`src/rtl/mbist_fail_logger.sv`:
```
// MBIST result collector: counts compare mismatches, logs {addr, syndrome} in a small FIFO,
// and publishes a pass/fail verdict. Optional per-address fail bitmap via MBIST_FAIL_BITMAP_EN.
module mbist_fail_logger #(
    parameter int unsigned ADDR_W    = 2,
    parameter int unsigned DATA_W    = 4,
    parameter int unsigned LOG_DEPTH = 4,
    parameter int unsigned CNT_W     = 8
) (
    input  logic                   clk,
    input  logic                   rst,
    input  logic                   start,
    input  logic                   cmp_valid,
    input  logic [ADDR_W-1:0]      cmp_addr,
    input  logic [DATA_W-1:0]      expected,
    input  logic [DATA_W-1:0]      actual,
    input  logic                   test_done,
    output logic                   busy,
    output logic                   done,
    output logic                   pass,
    output logic [CNT_W-1:0]       fail_cnt,
    output logic                   overflow,
    output logic                   log_valid,
    output logic [ADDR_W-1:0]      log_addr,
    output logic [DATA_W-1:0]      log_syndrome,
`ifdef MBIST_FAIL_BITMAP_EN
    output logic [2**ADDR_W-1:0]   fail_map,
`endif
    input  logic                   log_ack
);

    localparam int unsigned PTR_W = $clog2(LOG_DEPTH);
    localparam int unsigned ENT_W = ADDR_W + DATA_W;

    typedef enum logic [1:0] {
        S_IDLE    = 2'd0,
        S_COLLECT = 2'd1,
        S_REPORT  = 2'd2
    } state_t;

    state_t             state_q, state_d;
    logic [CNT_W-1:0]   fail_cnt_q, fail_cnt_d;
    logic               overflow_q, overflow_d;
    logic [PTR_W:0]     wr_ptr_q, wr_ptr_d;
    logic [PTR_W:0]     rd_ptr_q, rd_ptr_d;
    logic [ENT_W-1:0]   mem_q [LOG_DEPTH];
    logic [ENT_W-1:0]   mem_d [LOG_DEPTH];
`ifdef MBIST_FAIL_BITMAP_EN
    logic [2**ADDR_W-1:0] fail_map_q, fail_map_d;
`endif

    logic [DATA_W-1:0]  syndrome;
    logic               fail_ev;
    logic               fifo_empty;
    logic               fifo_full;
    logic [ENT_W-1:0]   head;

    // State register
    always_ff @(posedge clk) begin
        if (rst) begin
            state_q <= S_IDLE;
        end else begin
            state_q <= state_d;
        end
    end

    // Next-state: start always (re)enters COLLECT and wins over test_done
    always_comb begin
        state_d = state_q;
        unique case (state_q)
            S_IDLE:    if (start) state_d = S_COLLECT;
            S_COLLECT: begin
                if (start)          state_d = S_COLLECT;
                else if (test_done) state_d = S_REPORT;
            end
            S_REPORT:  if (start) state_d = S_COLLECT;
            default:   state_d = S_IDLE;
        endcase
    end

    // Datapath registers
    always_ff @(posedge clk) begin
        if (rst) begin
            fail_cnt_q <= '0;
            overflow_q <= 1'b0;
            wr_ptr_q   <= '0;
            rd_ptr_q   <= '0;
            mem_q      <= '{default: '0};
`ifdef MBIST_FAIL_BITMAP_EN
            fail_map_q <= '0;
`endif
        end else begin
            fail_cnt_q <= fail_cnt_d;
            overflow_q <= overflow_d;
            wr_ptr_q   <= wr_ptr_d;
            rd_ptr_q   <= rd_ptr_d;
            mem_q      <= mem_d;
`ifdef MBIST_FAIL_BITMAP_EN
            fail_map_q <= fail_map_d;
`endif
        end
    end

    assign syndrome   = expected ^ actual;
    assign fifo_empty = (wr_ptr_q == rd_ptr_q);
    assign fifo_full  = (wr_ptr_q[PTR_W] != rd_ptr_q[PTR_W]) &&
                        (wr_ptr_q[PTR_W-1:0] == rd_ptr_q[PTR_W-1:0]);
    // A compare coinciding with a restart is discarded
    assign fail_ev    = (state_q == S_COLLECT) && !start && cmp_valid && (|syndrome);

    // Counter, overflow flag and FIFO update
    always_comb begin
        fail_cnt_d = fail_cnt_q;
        overflow_d = overflow_q;
        wr_ptr_d   = wr_ptr_q;
        rd_ptr_d   = rd_ptr_q;
        mem_d      = mem_q;
`ifdef MBIST_FAIL_BITMAP_EN
        fail_map_d = fail_map_q;
`endif
        if (start) begin
            fail_cnt_d = '0;
            overflow_d = 1'b0;
            wr_ptr_d   = '0;
            rd_ptr_d   = '0;
`ifdef MBIST_FAIL_BITMAP_EN
            fail_map_d = '0;
`endif
        end else begin
            if (fail_ev) begin
                if (fail_cnt_q != {CNT_W{1'b1}}) begin
                    fail_cnt_d = fail_cnt_q + CNT_W'(1);
                end
                if (!fifo_full) begin
                    mem_d[wr_ptr_q[PTR_W-1:0]] = {cmp_addr, syndrome};
                    wr_ptr_d = wr_ptr_q + (PTR_W+1)'(1);
                end else begin
                    overflow_d = 1'b1;
                end
`ifdef MBIST_FAIL_BITMAP_EN
                fail_map_d[cmp_addr] = 1'b1;
`endif
            end
            if ((state_q == S_REPORT) && log_ack && !fifo_empty) begin
                rd_ptr_d = rd_ptr_q + (PTR_W+1)'(1);
            end
        end
    end

    assign head = mem_q[rd_ptr_q[PTR_W-1:0]];

    // Outputs decoded from registered state and FIFO contents only
    always_comb begin
        busy         = 1'b0;
        done         = 1'b0;
        log_valid    = 1'b0;
        log_addr     = '0;
        log_syndrome = '0;
        if (state_q == S_COLLECT) busy = 1'b1;
        if (state_q == S_REPORT) begin
            done      = 1'b1;
            log_valid = !fifo_empty;
        end
        if (log_valid) begin
            log_addr     = head[ENT_W-1:DATA_W];
            log_syndrome = head[DATA_W-1:0];
        end
        pass = done && (fail_cnt_q == '0);
    end

    assign fail_cnt = fail_cnt_q;
    assign overflow = overflow_q;
`ifdef MBIST_FAIL_BITMAP_EN
    assign fail_map = fail_map_q;
`endif

endmodule

```
`config.mk`:
```
export PLATFORM = asap7
export DESIGN_NAME = mbist_fail_logger
export DESIGN_NICKNAME = d
export VERILOG_FILES = /design/src/rtl/mbist_fail_logger.sv
export SDC_FILE = /design/constraint.sdc
export NUM_CORES = 1
export LEC_CHECK = 0
export BUFFER_PORTS_ARGS = -buffer_cell BUFx2_ASAP7_75t_R
export CORE_ASPECT_RATIO = 1.75
export CORE_MARGIN = 1.5
export CORE_UTILIZATION = 45
export CORNER = TC
export CTS_CLUSTER_DIAMETER = 10
export DETAILED_ROUTE_END_ITERATION = 8
export HOLD_SLACK_MARGIN = 2.0
export MAX_ROUTING_LAYER = M5
export PLACE_DENSITY = 0.67
export SYNTH_ARGS = -nofsm -noshare
export SYNTH_HDL_FRONTEND = slang
export SYNTH_SLANG_ARGS = --single-unit
```
`constraint.sdc`:
```
# times in ps, capacitances in fF
create_clock -name clk -period 380 [get_ports clk]
set_clock_uncertainty 15 [all_clocks]
set_input_delay 38 -clock clk [delete_from_list [all_inputs] [get_ports clk]]
set_output_delay 38 -clock clk [all_outputs]
set_load 5 [all_outputs]
```
==> flow_summary.rst, run 1 <==
.. list-table::
   :header-rows: 1

   * - Metric
     - Value
   * - Run status
     - finished clean
   * - Reg2Reg Depth
     - 5
   * - Unrepaired setup endpoints after global routing
     - false
   * - Delay of the slowest cell on the worst path
     - 76 ps
   * - Die area
     - 132 um^2
   * - Aggregate negative setup slack
     - 0 ps
   * - Most instantiated flip-flop cell in the synthesis netlist
     - DFFHQNx1_ASAP7_75t_R
   * - Total Wirelength
     - 658 um
   * - Effective utilization at floorplan
     - 0.466
   * - Total number of clock tree sinks
     - 41
   * - Max Clock Freq
     - 2800 MHz
   * - Total nets after synthesis
     - 259
   * - Synthesis Warnings
     - 1
   * - Pwr Total
     - 227 uW
   * - Master cell of the clock root buffer
     - BUFx4_ASAP7_75t_R
   * - Sequential share of the synthesized area
     - 0.376
   * - Master of the slowest instance on the critical path
     - DFFHQNx1_ASAP7_75t_R
   * - Clock tree from TritonCTS
     - done
   * - Number of primary I/O pins
     - 35
   * - Worst-path cell chain
     - XOR2x1 > OR3x1 > AND2x2 > OA21x2 > BUFx2
   * - Synthesized instance count
     - 243
   * - Fraction of final layout cells sized beyond drive strength 1
     - 0.423
   * - Final critical delay including setup and external delays
     - 358 ps
   * - Max Slew Vio Count
     - 0
   * - Critical path type
     - reg -> out
   * - Arr. time, crit path
     - 305 ps
   * - Number of max-cap violations
     - 0
   * - All-Layer GR Usage
     - 0.0840
   * - Critical-path maximum fanout
     - 8
   * - Violation count after the first detailed-routing iteration
     - 43
   * - Per-instance average area after synthesis
     - 0.131 um^2
   * - Final Hold Violating Endpoints
     - 0
   * - Wire length of the first global-routing pass
     - 1.06 mm
   * - Hold buffer count at cts
     - 3
   * - Biggest area contributors in the synthesized netlist
     - DFFHQNx1_ASAP7_75t_R 38%, OA211x2_ASAP7_75t_R 7.3%, OA21x2_ASAP7_75t_R 6.7%
   * - Required time worst endpoint
     - 327 ps
   * - Area share of the largest cell type after synthesis
     - 0.376
   * - Part of the cycle the worst path needs
     - 0.942
   * - Gr ovfl total
     - 0
   * - Post-CTS setup buffer count
     - 0
   * - Die width
     - 9.35 um
   * - Transition at the pin with the smallest max-transition slack
     - 105 ps
   * - Row count
     - 40
   * - Kind of start point of the critical path
     - flip-flop
   * - Via Count
     - 2,241
   * - GP Congestion
     - 0.577
   * - Cell Count, Final, Fillers Out
     - 361
   * - Count of input and output buffers
     - 34
   * - DRC violations left
     - 0
   * - Detail-routed via count per cell
     - 6.21
   * - Clock buffer count from CTS
     - 5
   * - Maximum root-to-sink buffer count
     - 2
   * - Core utilization of the finished layout
     - 0.540
   * - Dominant cell type by area after synthesis
     - DFFHQNx1_ASAP7_75t_R
   * - Instance count after placement with tap cells included
     - 349
   * - Cell family with most CP delay
     - flip-flops
   * - Area Overhead vs Synth
     - 15.9%
   * - #FFs+latches synth
     - 41
   * - Number of detailed-route iterations in the first pass
     - 4
   * - Worst Hold Path Cells
     - 3
   * - Maximum number of pins on one net before global-route repair
     - 27
   * - Relative max-transition margin
     - 0.673
   * - Async set-or-reset flop fraction in the synthesized netlist
     - 0
   * - Number of gates resized after CTS
     - 0
   * - Distinct cell type count after synthesis
     - 25
   * - Setup violators final
     - 0
   * - Bufs and invs on worst path
     - 1
   * - Placeable core area
     - 68.2 um^2
   * - H-tree levels
     - 2
   * - Final ANT Viol Nets
     - 0
   * - Number of global-route vias before repair
     - 2,243
   * - Insertion delay of the later-clocked pin in the worst-skew pair
     - 57 ps
   * - Mapped Area
     - 31.8 um^2
   * - Max VDD drop
     - 1570 uV
   * - Power per unit of standard cell area
     - 6150 nW/um^2
   * - Most used cells in the layout excluding fill and tap cells
     - 41 x BUFx2_ASAP7_75t_R, 41 x DFFHQNx1_ASAP7_75t_R, 32 x INVx1_ASAP7_75t_R
   * - Total half-perimeter wirelength after legalization and detailed placement
     - 515 um
   * - Number of antenna cells inserted
     - 0
   * - Floorplan die height
     - 14.1 um
   * - Average wire per standard cell
     - 1.82 um
   * - Clock-pin slew of the registers on the worst-case setup and hold paths
     - 23 ps
   * - Static leakage
     - 33.9 nW
   * - Sort of element at the end of the critical path
     - output pin
   * - Cell count along the critical path
     - 5
   * - Path category of the worst min-delay check
     - in -> reg
   * - Layout net count
     - 296
## power by group
part           internal, mW  switching (mW)  total [mW]
clock                0.0316          0.0404      0.0720
combinational        0.0121          0.0126      0.0247
sequential            0.129         0.00128       0.130
total                 0.172          0.0543       0.227
## per-layer routing
| metal | vias to the layer above | global-route usage | wire, um |
|---|---|---|---|
| M1 | 915 | - | - |
| M2 | 1215 | 0.114 | 230 |
| M3 | 90 | 0.150 | 363 |
| M4 | 21 | 0.0213 | 37 |
| M5 | 0 | 0.0247 | 26 |
| M6 | 0 | - | 0 |
| M7 | - | - | 0 |
## logic make-up after synthesis
kind of cell    count (synthesis)  share of synthesized area
flops                          41                      0.376
simple gates                   69                      0.213
compound gates                 74                      0.251
xor+xnor                       17                     0.0862
buf+inv                        42                     0.0738
## worst register-to-register path: cells and delay by family, from the launching register on
kind	cells	stage delay, ps
AOI/OAI and AO/OA	1	29
xor gates and xnor gates	1	42
DFF	1	78
and+or+nand+nor	3	145
## worst paths after layout
check / startpoint / slack [ps] / end
worst max-delay path: wr_ptr_q[1]$_SDFFE_PP0P_ / 22 / log_syndrome[1]
worst min-delay path: start / 7 / fail_cnt[0]$_SDFFE_PP0P_
worst max register to register: wr_ptr_q[1]$_SDFFE_PP0P_ / 59 / mem_q[6]$_SDFFE_PP0P_
worst min register to register: mem_q[17]$_SDFFE_PP0P_ / 39 / mem_q[17]$_SDFFE_PP0P_
## flip-flops by register name (all words and copies together), names as in the netlist
| signal | flops |
|---|---|
| fail_cnt | 8 |
| mem_q | 24 |
| overflow | 1 |
| rd_ptr_q | 3 |
| state_q | 2 |
| wr_ptr_q | 3 |
## cells in the mapped netlist, types with 6 or more instances
master / instances
DFFHQNx1_ASAP7_75t_R: 41
INVx1_ASAP7_75t_R: 32
NAND2x1_ASAP7_75t_R: 21
OA21x2_ASAP7_75t_R: 21
OA211x2_ASAP7_75t_R: 20
AO21x1_ASAP7_75t_R: 14
AOI21x1_ASAP7_75t_R: 14
AND2x2_ASAP7_75t_R: 10
XNOR2x2_ASAP7_75t_R: 10
AND5x1_ASAP7_75t_R: 7
BUFx2_ASAP7_75t_R: 7
OR4x1_ASAP7_75t_R: 6
XOR2x2_ASAP7_75t_R: 6
## per-stage QoR
stage / hold WS [ps] / area [um^2] / worst slack (ps)
after global placement: 38.4 / 35.8 / 63.7
after CTS: 4.39 / 36.8 / 22.5
after detailed placement: 39.0 / 35.8 / 60.2
after floorplan: 31.8 / 31.8 / 82.2
final: 7.47 / 36.9 / 22.2
after global routing: 6.71 / 36.9 / 11.2
## final cells by class
| type | instances | area, um^2 |
|---|---|---|
| Fill cell | 387 | 31.4 |
| Multi-Input combinational cell | 160 | 17.5 |
| Sequential cell | 41 | 12.0 |
| Timing Repair Buffer | 40 | 2.95 |
| Tap cell | 80 | 2.33 |
| Inverter | 32 | 1.40 |
| Clock buffer | 8 | 0.729 |
(Power assumes the default switching activity.)
==> inputs of run 2 (changes only) <==
--- a/config.mk
+++ b/config.mk
@@ -8,13 +8,13 @@
 export BUFFER_PORTS_ARGS = -buffer_cell BUFx2_ASAP7_75t_R
 export CORE_ASPECT_RATIO = 1.75
 export CORE_MARGIN = 1.5
-export CORE_UTILIZATION = 45
+export CORE_UTILIZATION = 50
 export CORNER = TC
 export CTS_CLUSTER_DIAMETER = 10
 export DETAILED_ROUTE_END_ITERATION = 8
 export HOLD_SLACK_MARGIN = 2.0
 export MAX_ROUTING_LAYER = M5
-export PLACE_DENSITY = 0.67
+export PLACE_DENSITY = 0.73
 export SYNTH_ARGS = -nofsm -noshare
 export SYNTH_HDL_FRONTEND = slang
 export SYNTH_SLANG_ARGS = --single-unit
==> run 2 against run 1 <==
Sequential share of layout area rose by 0.26 points. Combinational power is essentially flat. Sequential power hardly changed. Die area is 7.4% lower. Worst hold slack better by 0.094 ps. Register-to-register slack worse by 8 ps. Setup slack improved by 0.65 ps. Final cell count down 1.4%. Global-route usage is 0.090 points higher. First-iteration DRC count fell by 2.3%.
==> flow_summary.rst, run 2 (synthesis results as in run 1) <==
.. list-table::
   :header-rows: 1

   * - Metric
     - Value
   * - Run status
     - finished clean
   * - Die area
     - 122 um^2 (-7.4%)
   * - Finished layout cell area
     - 36.6 um^2 (-0.79%)
   * - # fillers
     - 370 (-4.4%)
   * - All-Layer GR Usage
     - 0.0849 (+0.000903)
   * - Master of the slowest instance on the critical path
     - DFFHQNx1_ASAP7_75t_R
   * - Setup violators final
     - 0 (unchanged)
   * - Worst-path cell chain
     - XOR2x1 > OR3x1 > AND2x2 > OA21x2 > BUFx2
   * - Kind of start point of the critical path
     - flip-flop
   * - Via Count
     - 2,216 (-1.1%)
   * - Total half-perimeter wirelength after legalization and detailed placement
     - 497 um (-3.4%)
   * - Maximum number of pins on one net before global-route repair
     - 27 (unchanged)
   * - Floorplan die height
     - 13.5 um (-4.0%)
   * - Final ANT Viol Nets
     - 0 (unchanged)
   * - Sort of element at the end of the critical path
     - output pin
   * - Max FFs per register
     - 24 (unchanged)
   * - Origin of the critical flop-to-flop path
     - wr_ptr_q[1]$_SDFFE_PP0P_
   * - Master cell of the clock root buffer
     - BUFx2_ASAP7_75t_R
   * - Die width
     - 9.03 um (-3.5%)
   * - Average wire per standard cell
     - 1.74 um (-4.8%)
   * - Transition at the pin with the smallest max-transition slack
     - 108 ps (+3.11 ps)
   * - Share of total power in combinational logic
     - 0.115 (+0.006)
   * - DRC violations left
     - 0 (unchanged)
   * - Count of input and output buffers
     - 34 (unchanged)
   * - Violation count after the first detailed-routing iteration
     - 42 (-2.3%)
   * - Cell Count, Final, Fillers Out
     - 356 (-1.4%)
   * - Clock tree from TritonCTS
     - done
   * - Effective utilization at floorplan
     - 0.517 (+0.0510)
   * - Pwr Total
     - 214 uW (-5.4%)
   * - Number of detailed-route iterations in the first pass
     - 2 (-2)
   * - Layout net count
     - 296 (unchanged)
   * - Cell area after placement
     - 35.7 um^2 (-0.33%)
   * - Max Slew Vio Count
     - 0 (unchanged)
   * - Arr. time, crit path
     - 304 ps (about the same)
   * - Hold worst-path end
     - fail_cnt[6]$_SDFFE_PP0P_
   * - Proportion of power drawn by flip-flops and latches
     - 0.604 (+0.031)
   * - Aggregate negative setup slack
     - 0 ps (unchanged)
   * - Fraction of final layout cells sized beyond drive strength 1
     - 0.421 (-0.00206)
   * - Number of global-route vias before repair
     - 2,173 (-3.1%)
   * - Placeable core area
     - 61.5 um^2 (-9.9%)
   * - Reg2Reg Depth
     - 5 (unchanged)
   * - Final Hold Violating Endpoints
     - 0 (unchanged)
   * - Detail-routed via count per cell
     - 6.22 (+0.27%)
   * - Worst Hold Path Cells
     - 3 (unchanged)
   * - M3 capacity usage during global routing
     - 0.150 (+0.000434)
   * - Max VDD drop
     - 1580 uV (+0.88%)
   * - Delay of the slowest cell on the worst path
     - 79 ps (+3 ps)
   * - Portion of total power attributed to the clock network
     - 0.281 (-0.037)
   * - Worst hold-check slack
     - 7.57 ps (+0.0938 ps)
   * - Number of antenna cells inserted
     - 0 (unchanged)
   * - Clock-pin slew of the registers on the worst-case setup and hold paths
     - 36 ps (+13 ps)
   * - Power per unit of standard cell area
     - 5860 nW/um^2 (-4.7%)
   * - Row count
     - 38 (-5.0%)
   * - Bufs and invs on worst path
     - 1 (unchanged)
   * - P_sw
     - 53.1 uW (-2.1%)
   * - Final critical delay including setup and external delays
     - 357 ps (-0.647 ps)
   * - Clock buffer count from CTS
     - 5 (unchanged)
   * - Startpoint of the worst hold path
     - start
   * - Insertion delay of the later-clocked pin in the worst-skew pair
     - 54 ps (-3 ps)
   * - Static leakage
     - 33.6 nW (-0.76%)
   * - Total number of clock tree sinks
     - 41 (unchanged)
   * - Critical path type
     - reg -> out
   * - Critical-path maximum fanout
     - 8 (unchanged)
   * - Post-Place Setup Slack
     - 58.4 ps (-1.80 ps)
   * - Largest register by flop count
     - mem_q
   * - Required time worst endpoint
     - 327 ps (about the same)
   * - Internal power consumption
     - 161 uW (-6.4%)
   * - Wire length of the first global-routing pass
     - 1.00 mm (-5.3%)
   * - GP Congestion
     - 0.552 (-4.3%)
   * - M2 capacity usage during global routing
     - 0.120 (+0.00631)
   * - Most used cells in the layout excluding fill and tap cells
     - 44 x BUFx2_ASAP7_75t_R, 41 x DFFHQNx1_ASAP7_75t_R, 32 x INVx1_ASAP7_75t_R
   * - Number of max-cap violations
     - 0 (unchanged)
   * - Gr ovfl total
     - 0 (unchanged)
   * - Area of combinational cells with multiple inputs
     - 17.5 um^2 (unchanged)
   * - Number of gates resized after CTS
     - 0 (unchanged)
   * - Number of primary I/O pins
     - 35 (unchanged)
   * - Core utilization of the finished layout
     - 0.595 (+0.0544)
   * - Maximum root-to-sink buffer count
     - 2 (unchanged)
   * - Path category of the worst min-delay check
     - in -> reg
   * - Area taken by flip-flops and latches
     - 12.0 um^2 (unchanged)
   * - Most crowded layer after global routing
     - M3
   * - Instance count after placement with tap cells included
     - 345 (-1.1%)
   * - Most common cell after layout, fill and taps aside
     - BUFx2_ASAP7_75t_R
   * - Cell family with most CP delay
     - flip-flops
   * - Switching Share
     - 0.248 (+0.00834)
   * - Global routing usage on M4
     - 0.0204 (-0.000929)
   * - Unrepaired setup endpoints after global routing
     - false
   * - Area Overhead vs Synth
     - 15.0%
   * - H-tree levels
     - 2 (unchanged)
   * - Max Clock Freq
     - 2800 MHz (+0.18%)
   * - Total Wirelength
     - 618 um (-6.1%)
   * - Worst R2R End
     - mem_q[6]$_SDFFE_PP0P_
   * - Reg2reg setup slack
     - 52 ps (-8 ps)
   * - Part of the cycle the worst path needs
     - 0.940 (-0.00170)
   * - Relative max-transition margin
     - 0.663 (-0.00973)
   * - Worst setup margin
     - 22.9 ps (+0.647 ps)
-- run 2: cell count changes in the layout (fill, tap and decap cells not counted) --
cell / before / now
BUFx2_ASAP7_75t_R: 41 / 44
BUFx4_ASAP7_75t_R: 5 / 0
BUFx4f_ASAP7_75t_R: 0 / 1
-- run 2: worst max-delay path by stage --
| stage | start | end | cells past startpoint |
|---|---|---|---|
| after global routing | wr_ptr_q[1]$_SDFFE_PP0P_ | log_syndrome[3] | 5 |
| after floorplan | wr_ptr_q[0]$_SDFFE_PP0P_ | mem_q[10]$_SDFFE_PP0P_ | 6 |
| after CTS | wr_ptr_q[1]$_SDFFE_PP0P_ | log_syndrome[3] | 5 |
| after global placement | wr_ptr_q[1]$_SDFFE_PP0P_ | mem_q[9]$_SDFFE_PP0P_ | 5 |
| final | wr_ptr_q[1]$_SDFFE_PP0P_ | log_syndrome[1] | 5 |
| after detailed placement | wr_ptr_q[1]$_SDFFE_PP0P_ | mem_q[9]$_SDFFE_PP0P_ | 5 |
-- run 2: worst min-delay path: stages --
cell	delay (ps)
BUFx2_ASAP7_75t_R	18
OR2x2_ASAP7_75t_R	26
AOI211x1_ASAP7_75t_R	12
-- run 2: repair_timing --
item | 4_1_cts | 5_1_grt
hold buffers | 3 | 1
hold endpoints to repair | 3 | 1
setup buffers | 0 | 0
endpoints found under the setup margin | 0 | 0
-- run 2: power groups by stage --
stage	registers, mW	clock network [mW]	logic [mW]
5_1_grt	0.130	0.0635	0.0260
3_5_place_dp	0.135	0	0.0241
2_1_floorplan	0.135	0	0.0178
4_1_cts	0.130	0.0605	0.0246
3_3_place_gp	0.135	0	0.0240
6_report	0.130	0.0601	0.0246
-- run 2: area by class of cell --
| cell class | instances | share of cell area |
|---|---|---|
| timing repair buffer | 40 | 0.0805 |
| clock buffer | 7 | 0.0152 |
| sequential | 41 | 0.327 |
| inverter | 32 | 0.0383 |
| tap | 76 | 0.0606 |
| multi-input combinational | 160 | 0.478 |
-- run 2: layer usage --
layer	routed length [um]	share of wire	up-vias
M4	42	0.068	21
M7	0	0	-
M6	0	0	0
M2	208	0.34	1193
M3	341	0.55	88
M1	-	-	914
M5	25	0.040	0
